--- src/rtl/ce_psum_accum.sv ---
// ce_psum_accum: accumulates NPASS signed partial sums from the CE stage into
// one result, adds a per-group bias, then shifts, optionally ReLUs and
// saturates it to OUT_W bits with a one-cycle valid pulse.
// Build option: define CE_PSUM_ROUND_EN to round half up before the shift
// (default build truncates).
module ce_psum_accum #(
    parameter int IN_W  = 17,
    parameter int NPASS = 4,
    parameter int ACC_W = 24,
    parameter int SR    = 2,
    parameter int OUT_W = 8,
    parameter int RELU  = 1
) (
    input  logic             clk,
    input  logic             rst,
    input  logic [IN_W-1:0]  d_in,
    input  logic             en_in,
    input  logic [ACC_W-1:0] bias,
    input  logic             clr,
    output logic [OUT_W-1:0] d_out,
    output logic             en_out,
    output logic             sat_out,
    output logic             busy
);

    localparam int CNT_W = (NPASS > 1) ? $clog2(NPASS) : 1;
    localparam logic [CNT_W-1:0] CNT_LAST = CNT_W'(NPASS - 1);
    localparam int EXT_W = ((ACC_W > OUT_W) ? ACC_W : OUT_W) + 2;

    // Output range limits, widened so any shifted accumulator value compares cleanly
    localparam logic signed [EXT_W-1:0] L_UMAX = {{(EXT_W-OUT_W){1'b0}}, {OUT_W{1'b1}}};
    localparam logic signed [EXT_W-1:0] L_SMAX = {{(EXT_W-OUT_W+1){1'b0}}, {(OUT_W-1){1'b1}}};
    localparam logic signed [EXT_W-1:0] L_SMIN = {{(EXT_W-OUT_W+1){1'b1}}, {(OUT_W-1){1'b0}}};

`ifdef CE_PSUM_ROUND_EN
    // Half an LSB of the shifted result; zero when there is no shift
    localparam logic signed [ACC_W:0] ROUND_ADD = (ACC_W+1)'((2 ** SR) / 2);
    localparam logic signed [ACC_W:0] ACC_MAX_X = {2'b00, {(ACC_W-1){1'b1}}};
`endif

    typedef enum logic {
        S_IDLE  = 1'b0,
        S_ACCUM = 1'b1
    } state_t;

    state_t                   r_state;
    state_t                   w_state_nxt;
    logic [CNT_W-1:0]         r_cnt;
    logic [CNT_W-1:0]         w_cnt_nxt;
    logic                     w_done_nxt;
    logic                     w_acc_ld;
    logic                     w_acc_first;
    logic signed [ACC_W-1:0]  w_din_ext;
    logic signed [ACC_W-1:0]  w_shifted;
    logic [OUT_W:0]           w_sat_res;
    logic signed [ACC_W-1:0]  r_acc_p0;
    logic                     r_vld_p0;
    logic [OUT_W-1:0]         r_dout_p1;
    logic                     r_vld_p1;
    logic                     r_sat_p1;

    function automatic logic signed [ACC_W-1:0] f_round(input logic signed [ACC_W-1:0] a);
`ifdef CE_PSUM_ROUND_EN
        logic signed [ACC_W:0] s;
        s = {a[ACC_W-1], a} + ROUND_ADD;
        if (s > ACC_MAX_X)
            return ACC_MAX_X[ACC_W-1:0];
        return s[ACC_W-1:0];
`else
        return a;
`endif
    endfunction

    // Returns {sat_flag, clipped_value}
    function automatic logic [OUT_W:0] f_sat(input logic signed [ACC_W-1:0] v);
        logic signed [EXT_W-1:0] x;
        x = {{(EXT_W-ACC_W){v[ACC_W-1]}}, v};
        if (RELU != 0) begin
            if (x[EXT_W-1])
                return '0;
            else if (x > L_UMAX)
                return {1'b1, {OUT_W{1'b1}}};
            else
                return {1'b0, x[OUT_W-1:0]};
        end else begin
            if (x > L_SMAX)
                return {1'b1, 1'b0, {(OUT_W-1){1'b1}}};
            else if (x < L_SMIN)
                return {1'b1, 1'b1, {(OUT_W-1){1'b0}}};
            else
                return {1'b0, x[OUT_W-1:0]};
        end
    endfunction

    assign w_din_ext = {{(ACC_W-IN_W){d_in[IN_W-1]}}, d_in};
    assign w_shifted = f_round(r_acc_p0) >>> SR;
    assign w_sat_res = f_sat(w_shifted);

    // Pass sequencing: clr aborts the group, en_in advances or wraps the pass counter
    always_comb begin
        w_cnt_nxt   = r_cnt;
        w_done_nxt  = 1'b0;
        w_acc_ld    = 1'b0;
        w_acc_first = 1'b0;
        if (clr) begin
            w_cnt_nxt = '0;
        end else if (en_in) begin
            w_acc_ld    = 1'b1;
            w_acc_first = (r_state == S_IDLE);
            if (r_cnt == CNT_LAST) begin
                w_cnt_nxt  = '0;
                w_done_nxt = 1'b1;
            end else begin
                w_cnt_nxt = r_cnt + 1'b1;
            end
        end
        w_state_nxt = (w_cnt_nxt != '0) ? S_ACCUM : S_IDLE;
    end

    // Control state: pass counter, FSM state and the group-complete strobe
    always_ff @(posedge clk) begin
        if (rst) begin
            r_state  <= S_IDLE;
            r_cnt    <= '0;
            r_vld_p0 <= 1'b0;
        end else begin
            r_state  <= w_state_nxt;
            r_cnt    <= w_cnt_nxt;
            r_vld_p0 <= w_done_nxt;
        end
    end

    // Stage 0: accumulator, seeded with the bias on the first pass of a group
    always_ff @(posedge clk) begin
        if (rst)
            r_acc_p0 <= '0;
        else if (w_acc_ld)
            r_acc_p0 <= w_acc_first ? ($signed(bias) + w_din_ext) : (r_acc_p0 + w_din_ext);
    end

    // Stage 1: registered result; a pending completion dropped by clr never reaches here
    always_ff @(posedge clk) begin
        if (rst) begin
            r_dout_p1 <= '0;
            r_vld_p1  <= 1'b0;
            r_sat_p1  <= 1'b0;
        end else begin
            r_vld_p1 <= r_vld_p0 && !clr;
            r_sat_p1 <= r_vld_p0 && !clr && w_sat_res[OUT_W];
            if (r_vld_p0 && !clr)
                r_dout_p1 <= w_sat_res[OUT_W-1:0];
        end
    end

    assign d_out   = r_dout_p1;
    assign en_out  = r_vld_p1;
    assign sat_out = r_sat_p1;
    assign busy    = (r_cnt != '0);

endmodule

--- config.mk ---
export PLATFORM = asap7
export DESIGN_NAME = ce_psum_accum
export DESIGN_NICKNAME = d
export VERILOG_FILES = /design/src/rtl/ce_psum_accum.sv
export SDC_FILE = /design/constraint.sdc
export NUM_CORES = 1
export LEC_CHECK = 0
export BUFFER_PORTS_ARGS = -buffer_cell BUFx2_ASAP7_75t_R
export CAP_MARGIN = 0
export CORE_AREA = 2 2 12.7 12.9
export CORNER = BC
export DETAILED_ROUTE_END_ITERATION = 10
export DIE_AREA = 0 0 14.7 14.9
export PLACE_DENSITY = 0.7
export SYNTH_ARGS = -nofsm -noshare
export SYNTH_HDL_FRONTEND = slang
export SYNTH_SLANG_ARGS = --single-unit
--- constraint.sdc ---
# times in ps, capacitances in fF
create_clock -name clk -period 497 [get_ports clk]
set_input_delay 124.25 -clock clk [delete_from_list [all_inputs] [get_ports clk]]
set_output_delay 124.25 -clock clk [all_outputs]
set_load 2 [all_outputs]
Word level (Yosys, flattened, before mapping):

Index checks and enable logic that the tools add are counted.

* bits in writable memories: 0
* bits of input ports: 45
* memories kept: 0
* latch bits: 0
* ROM bits: 0
* output and inout bits: 11
* logic and storage cells: 32
* bits in registers: 38

* eq/ne operators: 1
* add/subtract/negate cells: 3
* bitwise operators: 2
* $mul: 0
* shift operators: 0
* divide/modulo/power cells: 0
* reductions and logical operators: 6
* $lt $le $gt $ge: 1
* mux-type cells: 12

Operators by type and width (count)
* $add A24 B17 Y24: 2
* $mux W24: 1
* $gt A22 B9 Y1 const B: 1
* $mux W9: 2
* $mux W1: 6
* $mux W2: 3
* $reduce_bool A2 Y1: 2
* $reduce_or A3 Y1: 1
* $add A2 B1 Y2 const B: 1
* $eq A2 B2 Y1 const B: 1
* $logic_and A1 B1 Y1: 2
* $not A1 Y1: 2
* $logic_not A1 Y1: 1

Depth between registers and ports, before layout:

Gate-level depths: netlist (run 1).

* depth after elaboration: 6
* mapped depth: 15
* mapped depth without buffers: 12

Worst setup path after synthesis (run 1):

Ideal clock, no wire load.

* path kind: input-to-reg
* start: input clr
* end: register r_acc_p0[20]
* arrival time: 403.6 ps
* path slack: 79.7 ps
* cell stages on the path: 15
* data required time: 483.2 ps
* path through: BUFx6f -> INVx4 -> BUFx12f -> BUFx12f -> AND5x1 -> AOI21x1 -> FAx1 -> AO31x2 -> AO31x2 -> AO21x1 -> AO221x1 -> AO221x1 -> AO21x1 -> XNOR2x2 -> OAI22x1

* cells in the longest elaborated chain, start to end: 2
* elaborated cells between the ends (all ways): 3
* those cells by class: mux (3)

RTL lines
* from (decl): line 19 `input logic clr,`
* $mux W1: line 105 `if (clr) begin`
* $mux W24: line 138 `r_acc_p0 <= w_acc_first ? ($signed(bias) + w_din_ext) : (r_acc_p0 + w_din_ext);`
* to (signal assigned): line 138
* to (decl): line 56 `logic signed [ACC_W-1:0] r_acc_p0;`

Several ways; a longest one is shown, not always the timed one.
A chain may end at the register's enable or synchronous reset.

Final worst setup path (run 1):

* start: input en_in
* end: register r_acc_p0[20]

* cells in the longest elaborated chain, start to end: 3
* elaborated cells between the ends (all ways): 5
* those cells by class: mux (5)

RTL lines
* from (decl): line 17 `input logic en_in,`
* $mux W1: line 107 `end else if (en_in) begin`
* $mux W1: line 105
* $mux W24: line 138

Several ways; a longest one is shown, not always the timed one.

==> results of run 1 <==
final cells by class:
| class | count | area share (%) |
|---|---|---|
| Clock buffer | 7 | 2.27 |
| Inverter | 48 | 3.56 |
| Sequential cell | 38 | 18.2 |
| Clock inverter | 1 | 0.119 |
| Timing Repair Buffer | 61 | 7.43 |
| Tap cell | 78 | 3.73 |
| Multi-Input combinational cell | 352 | 64.7 |
routing by layer:
metal	GRT usage [%]	vias to the layer above	part of all wire, %
M1	-	1748	-
M3	13.5	245	47
M5	1.66	0	3.0
M6	0	0	0
M2	15.6	2368	40
M7	0	-	0
M4	1.97	32	9.5
worst max path at each step:
stage,to,cells after the start
5_1_grt,r_acc_p0[20]$_SDFFE_PP0P_,13
2_1_floorplan,r_acc_p0[20]$_SDFFE_PP0P_,15
6_report,r_acc_p0[20]$_SDFFE_PP0P_,13
4_1_cts,r_acc_p0[20]$_SDFFE_PP0P_,13
3_5_place_dp,r_acc_p0[20]$_SDFFE_PP0P_,13
3_3_place_gp,r_acc_p0[20]$_SDFFE_PP0P_,13
report_power, final:
group          switching, mW  total, mW  leakage (nW)  internal, mW
sequential           0.00833      0.133          6.21         0.125
combinational         0.0965      0.201          34.2         0.104
clock                 0.0446      0.123          1.34        0.0785
total                  0.149      0.457          41.7         0.308
sequential cells by signal, indices dropped and copies added, names as in the netlist:
name / count
r_cnt: 2
r_acc_p0: 24
en_out: 1
sat_out: 1
r_vld_p0: 1
r_state: 1
d_out: 8
logic make-up (layout without fill, tap and decap cells):
group	Yosys count	in the layout	synth area share, %
and+or+nand+nor	159	159	26.7
xor gates and xnor gates	33	33	9.67
AOI/OAI and AO/OA	148	148	32.3
buffers and inverters	73	117	8.32
adders and majority gates	12	12	2.98
DFF	38	38	20.1
layout by cell type (no fill, tap or decap), types with 12 or more instances in the layout:
master    count
AO21x1       57
BUFx2        55
INVx1        45
DFFHQNx1     38
AND2x2       34
OA211x2      26
AND3x1       25
NAND2x1      24
AND4x1       21
OR3x1        19
XNOR2x2      18
OA21x2       13
XOR2x2       12
metrics by stage:
stage,hold slack (ps),instances,instance area (um^2)
finish,43.4,585,61.0
global route,46.0,585,61.0
CTS,43.6,585,61.0
detailed placement,43.4,577,59.6
global placement,43.3,577,59.6
floorplan,38.7,463,55.2
==> impl_metrics.csv, run 1 <==
group,metric,value,unit
run_status,status,"finished, final reports clean",
drt,wl_m4,119,um
clock_network,h-tree-depth,2,
floorplan,die_w,14.7,um
drt,post_drt_wl_per_cell,2.14,um
yosys,syn_area,55.2,um^2
timing,slew_violations,0,
worst_hold_path,hold_path_depth,1,
clock_network,clock-root-buffer,"BUFx4",
cells_and_area,antenna_cells,0,
drt,m3_length,589,um
worst_setup_path,timing.rr.end,"r_acc_p0[20]$_SDFFE_PP0P_",
yosys,netlist.top_cell.by_area,"DFFHQNx1",
worst_setup_path,crit_chain,"BUFx2, BUFx3, AND5x1, AOI21x1, FAx1, AO31x2, AO31x2, AO21x1, AO221x1, AO221x1, AO21x1, XNOR2x2, OAI22x1",
yosys,ys.flop_type,"DFFHQNx1",
worst_setup_path,worst-r2r-setup-slack,130,ps
timing,tns,0,ps
clock_network,numCtsBuffers,5,
power_and_ir_drop,fin_total_pwr,457,uW
yosys,yosys_register_bits,38,
yosys,yosysWarnings,1,
power_and_ir_drop,peakVddDrop,3.53,mV
clock_network,clkSlewWorstSetupHoldPaths,19,ps
timing,rsz0062_at_grt,"false",
yosys,synth.most_common_cell,"AO21x1",
worst_hold_path,worst_hold_path_type,"reg2reg",
cells_and_area,layout-drive-gt1-share,41.8,%
floorplan,dieArea,219,um^2
floorplan,rows,39,
timing,tightest_slew,124,ps
place,globalplace.congestion,0.589,
cells_and_area,multi_input_area,39.5,um^2
worst_setup_path,cp-startpoint,"en_in",
cells_and_area,seq_area,11.1,um^2
worst_setup_path,slowest_delay,36,ps
clock_network,insertion_delay,43,ps
run,maxCapViolCount,0,
worst_setup_path,required,526,ps
place,dp_hpwl,1010,um
place,port_buffers,55,
yosys,syn_avg_cell_area,0.119,um^2
floorplan,ioPinCount,56,
worst_setup_path,worst_r2r_path_depth,11,
worst_hold_path,hold_end,"r_acc_p0[21]$_SDFFE_PP0P_",
drt,first_pass_iters,4,
timing,clock.fmax,2470,MHz
power_and_ir_drop,p_leak,41.7,nW
timing,finalHoldViolCount,0,
global_routing,overflow,0,
worst_setup_path,path_max_fanout,21,
clock_network,cts_sinks,38,
worst_setup_path,slowest_stage,"AND5x1",
clock_network,hold_buffers,0,
clock_network,ctsResizeCount,0,
worst_setup_path,worst-path-buf-inv,2,
cells_and_area,utilization,54.5,%
worst_setup_path,cp-start-kind,"input pin",
cells_and_area,fill_cells,629,
drt,drt-initial-drc-count,101,
clock_network,cts_setup_buffers,0,
worst_hold_path,worstHoldStart,"r_acc_p0[21]$_SDFFE_PP0P_",
worst_setup_path,critical_path_class,"in2reg",
drt,drc,0,
worst_setup_path,cp_top_family,"compound AO/OA/AOI/OAI gates",
drt,antenna_left,0,
worst_setup_path,end_kind,"flop",
cells_and_area,fin_nets,552,
drt,wl_m2,502,um
global_routing,grt_pass1_wl,1980,um
clock_network,clk_path_buf_depth,2,
yosys,synth_cell_types,42,
yosys,netlist_instances,463,
timing,fin_crit,405,ps
yosys,ys_top_cells_by_count,"AO21x1 (57), INVx1 (45), DFFHQNx1 (38)",
drt,vias,4393,
yosys,yosysTopAreaCellShare,20.1,%
floorplan,start_util,49.3,%
yosys,ys_seq_area_share,20.1,%
timing,relSlewSlack,61.3,%
global_routing,grt_pass1_vias,4025,
timing,skew,2.85,ps
floorplan,die_h,14.9,um
global_routing,grt_max_degree,30,
drt,routed_via_density,7.51,
worst_setup_path,timing.rr.start,"r_state$_SDFF_PP0_",
power_and_ir_drop,power_density,7490,mW/mm^2
timing,setup_ws,92.1,ps
yosys,syn_nets,509,
yosys,async_reset_ff_share,0,%
global_routing,track_usage,6.75,%
clock_network,cts_tree,"done",
timing,setup_violations,0,
timing,post-route-period-util,81.5,%
drt,wl,1250,um
place,dp_slack,54.5,ps
yosys,yosys-top-cells-area,"DFFHQNx1 (20%), AO21x1 (9.0%), OA211x2 (5.5%)",
worst_setup_path,crit_arrival,434,ps
cells_and_area,area_growth,10.6,%
floorplan,core_area,112,um^2
Power figures use the tool's default switching activity.
==> run 2: changes to the inputs <==
Clock period 497 ps to 389 ps, I/O delays scaled along.
==> impl_metrics.csv, run 2 (synthesis gave the netlist of run 1 again) <==
group,metric,value,unit
timing,rsz0062_at_grt,"false",
place,port_buffers,55,
place,dp_hpwl,1020,um
worst_setup_path,worst_r2r_path_depth,12,
cells_and_area,fin_nets,561,
cells_and_area,antenna_cells,0,
cells_and_area,instances_no_fill,593,
cells_and_area,mostFrequentLayoutCells,"AO21x1 (57), BUFx2 (55), INVx1 (45)",
place,dp.cells,586,
cells_and_area,design_area,61.3,um^2
global_routing,grtUsagem3,12.6,%
timing,fin_crit,349,ps
clock_network,cts_setup_buffers,0,
clock_network,clk_path_buf_depth,2,
floorplan,ioPinCount,56,
floorplan,start_util,49.3,%
drt,post_drt_wl_per_cell,2.09,um
clock_network,clock-root-buffer,"BUFx4",
drt,first_pass_iters,4,
worst_hold_path,worst_hold_path_type,"reg2reg",
power_and_ir_drop,fin_total_pwr,517,uW
worst_hold_path,hold_path_depth,1,
clock_network,cts_sinks,38,
place,globalplace.congestion,0.559,
timing,finalHoldViolCount,0,
drt,routed_via_density,7.45,
global_routing,grt_max_degree,28,
floorplan,dieArea,219,um^2
global_routing,track_usage,6.67,%
place,dp_slack,2.17,ps
clock_network,numCtsBuffers,5,
cells_and_area,regMostFlops,"r_acc_p0",
worst_setup_path,path_max_fanout,22,
worst_setup_path,cp-start-kind,"input pin",
global_routing,grt_use_m4,1.97,%
timing,timing.hold.ws,43.4,ps
floorplan,core_area,112,um^2
floorplan,die_h,14.9,um
drt,antenna_left,0,
power_and_ir_drop,peakVddDrop,2.74,mV
clock_network,insertion_delay,42,ps
timing,clock.fmax,2870,MHz
worst_setup_path,end_kind,"flop",
drt,drt-initial-drc-count,117,
cells_and_area,mostFrequentLayoutCell,"AO21x1",
global_routing,m2_usage,16.3,%
timing,post-route-period-util,89.6,%
drt,wl_m2,495,um
cells_and_area,area_growth,11.1,%
worst_setup_path,crit_arrival,378,ps
global_routing,grt_pass1_vias,3895,
global_routing,gr-max-usage-layer,"M2",
cells_and_area,fill_cells,609,
drt,wl,1240,um
cells_and_area,utilization,54.7,%
timing,tns,0,ps
clock_network,h-tree-depth,2,
global_routing,overflow,0,
global_routing,grt_pass1_wl,1950,um
power_and_ir_drop,power_density,8440,mW/mm^2
drt,wl_m4,130,um
clock_network,cts_tree,"done",
timing,setup_ws,40.3,ps
timing,tightest_slew,92.6,ps
place,dpl_cell_area,60.6,um^2
run_status,status,"finished, final reports clean",
timing,slew_violations,0,
drt,drc,0,
floorplan,die_w,14.7,um
drt,m3_length,580,um
clock_network,clkSlewWorstSetupHoldPaths,17,ps
clock_network,ctsResizeCount,0,
clock_network,hold_buffers,0,
timing,skew,2.57,ps
timing,setup_violations,0,
floorplan,rows,39,
worst_setup_path,required,418,ps
power_and_ir_drop,p_leak,41.9,nW
drt,vias,4417,
cells_and_area,layout-drive-gt1-share,42.7,%
timing,relSlewSlack,71.1,%
cells_and_area,largest_reg_flops,24,
worst_setup_path,critical_path_class,"in2reg",
run,maxCapViolCount,0,
-- run 2: changes by cell type in the layout (fill, tap and decap cells not counted) --
cell / delta
BUFx4f: +1
BUFx24: -2
BUFx3: +5
BUFx6f: +4
-- run 2: routing by layer --
metal	up-vias	part of all wire, %
M3	279	47
M6	0	0
M4	30	11
M7	-	0
M1	1767	-
M5	0	2.6
M2	2341	40
-- run 2: area by class of cell --
| type | count | area [um^2] | area share (%) |
|---|---|---|---|
| clock buffers | 6 | 0.627 | 1.02 |
| well taps | 78 | 2.27 | 3.71 |
| clock inverters | 1 | 0.0729 | 0.119 |
| flip-flops and latches | 38 | 11.1 | 18.1 |
| repair buffers | 70 | 5.55 | 9.06 |
| inverters | 48 | 2.17 | 3.54 |
| multi-input cells | 352 | 39.5 | 64.5 |
-- run 2: path summary, 6_finish.rpt --
path                            slack [ps]                 startpoint                   endpoint
worst max-delay path                    40                      en_in  r_acc_p0[22]$_SDFFE_PP0P_
worst min register to register          43  r_acc_p0[21]$_SDFFE_PP0P_  r_acc_p0[21]$_SDFFE_PP0P_
worst min-delay path                    43  r_acc_p0[21]$_SDFFE_PP0P_  r_acc_p0[21]$_SDFFE_PP0P_
worst max register to register          51         r_state$_SDFF_PP0_  r_acc_p0[22]$_SDFFE_PP0P_
-- run 2: worst max-delay path, cell delays in order --
cell,delay [ps]
BUFx2,17
INVx2,17
OR3x1,23
BUFx6f,22
AO211x2,27
AND5x1,35
AND5x1,31
AO221x1,22
AO221x1,26
AO31x2,18
XNOR2x2,26
OAI22x1,10
-- run 2: power by group --
part / internal, mW / switching [mW]
logic: 0.136 / 0.124
clock network: 0.0384 / 0.0492
registers: 0.160 / 0.00991
==> run 3: changes to the inputs <==
Clock period 389 ps to 410 ps, I/O delays scaled along.
==> impl_metrics.csv, run 3 (synthesis gave the netlist of run 1 again) <==
group,metric,value,unit
run_status,status,"finished, final reports clean",
worst_setup_path,cp-startpoint,"en_in",
place,dpl_cell_area,60.1,um^2
power_and_ir_drop,peakVddDrop,3.45,mV
timing,clock.fmax,2830,MHz
cells_and_area,layout-drive-gt1-share,42.3,%
floorplan,die_w,14.7,um
clock_network,hold_buffers,0,
global_routing,grt_max_degree,28,
worst_setup_path,slowest_stage,"FAx1",
cells_and_area,area_growth,10.2,%
timing,setup_violations,0,
run,maxCapViolCount,0,
cells_and_area,regMostFlops,"r_acc_p0",
drt,first_pass_iters,3,
clock_network,ctsResizeCount,0,
global_routing,overflow,0,
worst_setup_path,timing.rr.start,"r_state$_SDFF_PP0_",
cells_and_area,antenna_cells,0,
worst_setup_path,worst-path-buf-inv,2,
timing,tns,0,ps
drt,antenna_left,0,
clock_network,clk_path_buf_depth,2,
clock_network,cts_tree,"done",
worst_setup_path,worst-r2r-setup-slack,67,ps
place,port_buffers,55,
clock_network,h-tree-depth,2,
place,dp_hpwl,1020,um
clock_network,clock-root-buffer,"BUFx4",
timing,fin_crit,353,ps
worst_setup_path,crit_top_cell,"AO31x2",
worst_setup_path,slowest_delay,31,ps
drt,routed_via_density,7.52,
timing,relSlewSlack,71.6,%
clock_network,cts_sinks,38,
worst_setup_path,critical_path_class,"in2reg",
worst_hold_path,worstHoldStart,"r_acc_p0[20]$_SDFFE_PP0P_",
worst_setup_path,required,440,ps
clock_network,clkSlewWorstSetupHoldPaths,19,ps
worst_hold_path,hold_path_depth,1,
timing,slew_violations,0,
timing,post-route-period-util,86.0,%
drt,post_drt_wl_per_cell,2.13,um
floorplan,start_util,49.3,%
timing,rsz0062_at_grt,"false",
floorplan,ioPinCount,56,
drt,drt-initial-drc-count,181,
clock_network,insertion_delay,43,ps
global_routing,track_usage,6.85,%
cells_and_area,mostFrequentLayoutCell,"AO21x1",
floorplan,die_h,14.9,um
worst_setup_path,crit_chain,"BUFx2, BUFx3, AND3x1, OAI21x1, FAx1, AO31x2, AO31x2, AO21x1, AO221x1, AO221x1, AO31x2, XNOR2x2, OAI22x1",
place,globalplace.congestion,0.571,
floorplan,core_area,112,um^2
timing,skew,2.34,ps
timing,tightest_slew,90.8,ps
clock_network,cts_setup_buffers,0,
worst_hold_path,worst_hold_path_type,"reg2reg",
drt,vias,4431,
drt,wl,1250,um
timing,finalHoldViolCount,0,
cells_and_area,fin_nets,556,
worst_setup_path,timing.rr.end,"r_acc_p0[22]$_SDFFE_PP0P_",
global_routing,grt_pass1_vias,4017,
worst_setup_path,end_kind,"flop",
worst_setup_path,cp-start-kind,"input pin",
worst_setup_path,path_max_fanout,16,
power_and_ir_drop,power_density,8120,mW/mm^2
cells_and_area,largest_reg_flops,24,
floorplan,dieArea,219,um^2
cells_and_area,mostFrequentLayoutCells,"AO21x1 (57), BUFx2 (55), INVx1 (45)",
worst_hold_path,hold_end,"r_acc_p0[20]$_SDFFE_PP0P_",
worst_setup_path,worst_r2r_path_depth,12,
worst_setup_path,crit_arrival,383,ps
global_routing,grt_pass1_wl,2010,um
power_and_ir_drop,p_leak,41.4,nW
floorplan,rows,39,
drt,drc,0,
clock_network,numCtsBuffers,5,
cells_and_area,design_area,60.8,um^2
worst_setup_path,cp_top_family,"compound AO/OA/AOI/OAI gates",
-- run 3: cell count changes in the layout (fill, tap and decap cells not counted), sizes merged --
cell and delta:
BUF -6, INV +2
-- run 3: metrics by stage --
step                      util, %  setup WS, ps  instances  total power, mW  hold WS, ps
after floorplan                 -          14.4        463            0.381         38.7
after global placement       53.6          19.1        581            0.409         43.7
after detailed placement     53.6          16.8        581            0.411         44.1
after CTS                    54.3          59.4        589            0.494         44.1
after global routing         54.3          52.2        589            0.510         45.5
final                        54.3          57.2        589            0.494         44.5
-- run 3: worst max path at each step --
stage | slack, ps | endpoint | depth (start not counted)
after floorplan | 14 | r_acc_p0[20]$_SDFFE_PP0P_ | 15
after global placement | 19 | r_acc_p0[20]$_SDFFE_PP0P_ | 13
after detailed placement | 17 | r_acc_p0[22]$_SDFFE_PP0P_ | 13
after CTS | 59 | r_acc_p0[22]$_SDFFE_PP0P_ | 13
after global routing | 52 | r_acc_p0[22]$_SDFFE_PP0P_ | 13
final | 57 | r_acc_p0[22]$_SDFFE_PP0P_ | 13
-- run 3: report_power, final --
| part | total [mW] | switching [mW] | internal, mW |
|---|---|---|---|
| clock network | 0.0869 | 0.0530 | 0.0339 |
| registers | 0.161 | 0.00942 | 0.152 |
| logic | 0.246 | 0.118 | 0.127 |
| total | 0.494 | 0.181 | 0.313 |
-- run 3: final cells by class --
class,count,area (um^2)
Fill cell,611,51.2
Clock inverter,3,0.248
Tap cell,78,2.27
Multi-Input combinational cell,352,39.5
Sequential cell,38,11.1
Timing Repair Buffer,65,5.00
Inverter,48,2.17
Clock buffer,5,0.510
-- run 3: per-layer routing --
metal  vias up  wire (um)  share of wire [%]  track usage (%)
M6           0          0                  0                0
M7           -          0                  0                0
M3         276        589                 47             13.5
M2        2357        490                 39             16.0
M5           0         34                2.7             1.81
M1        1758          -                  -                -
M4          40        139                 11             1.95
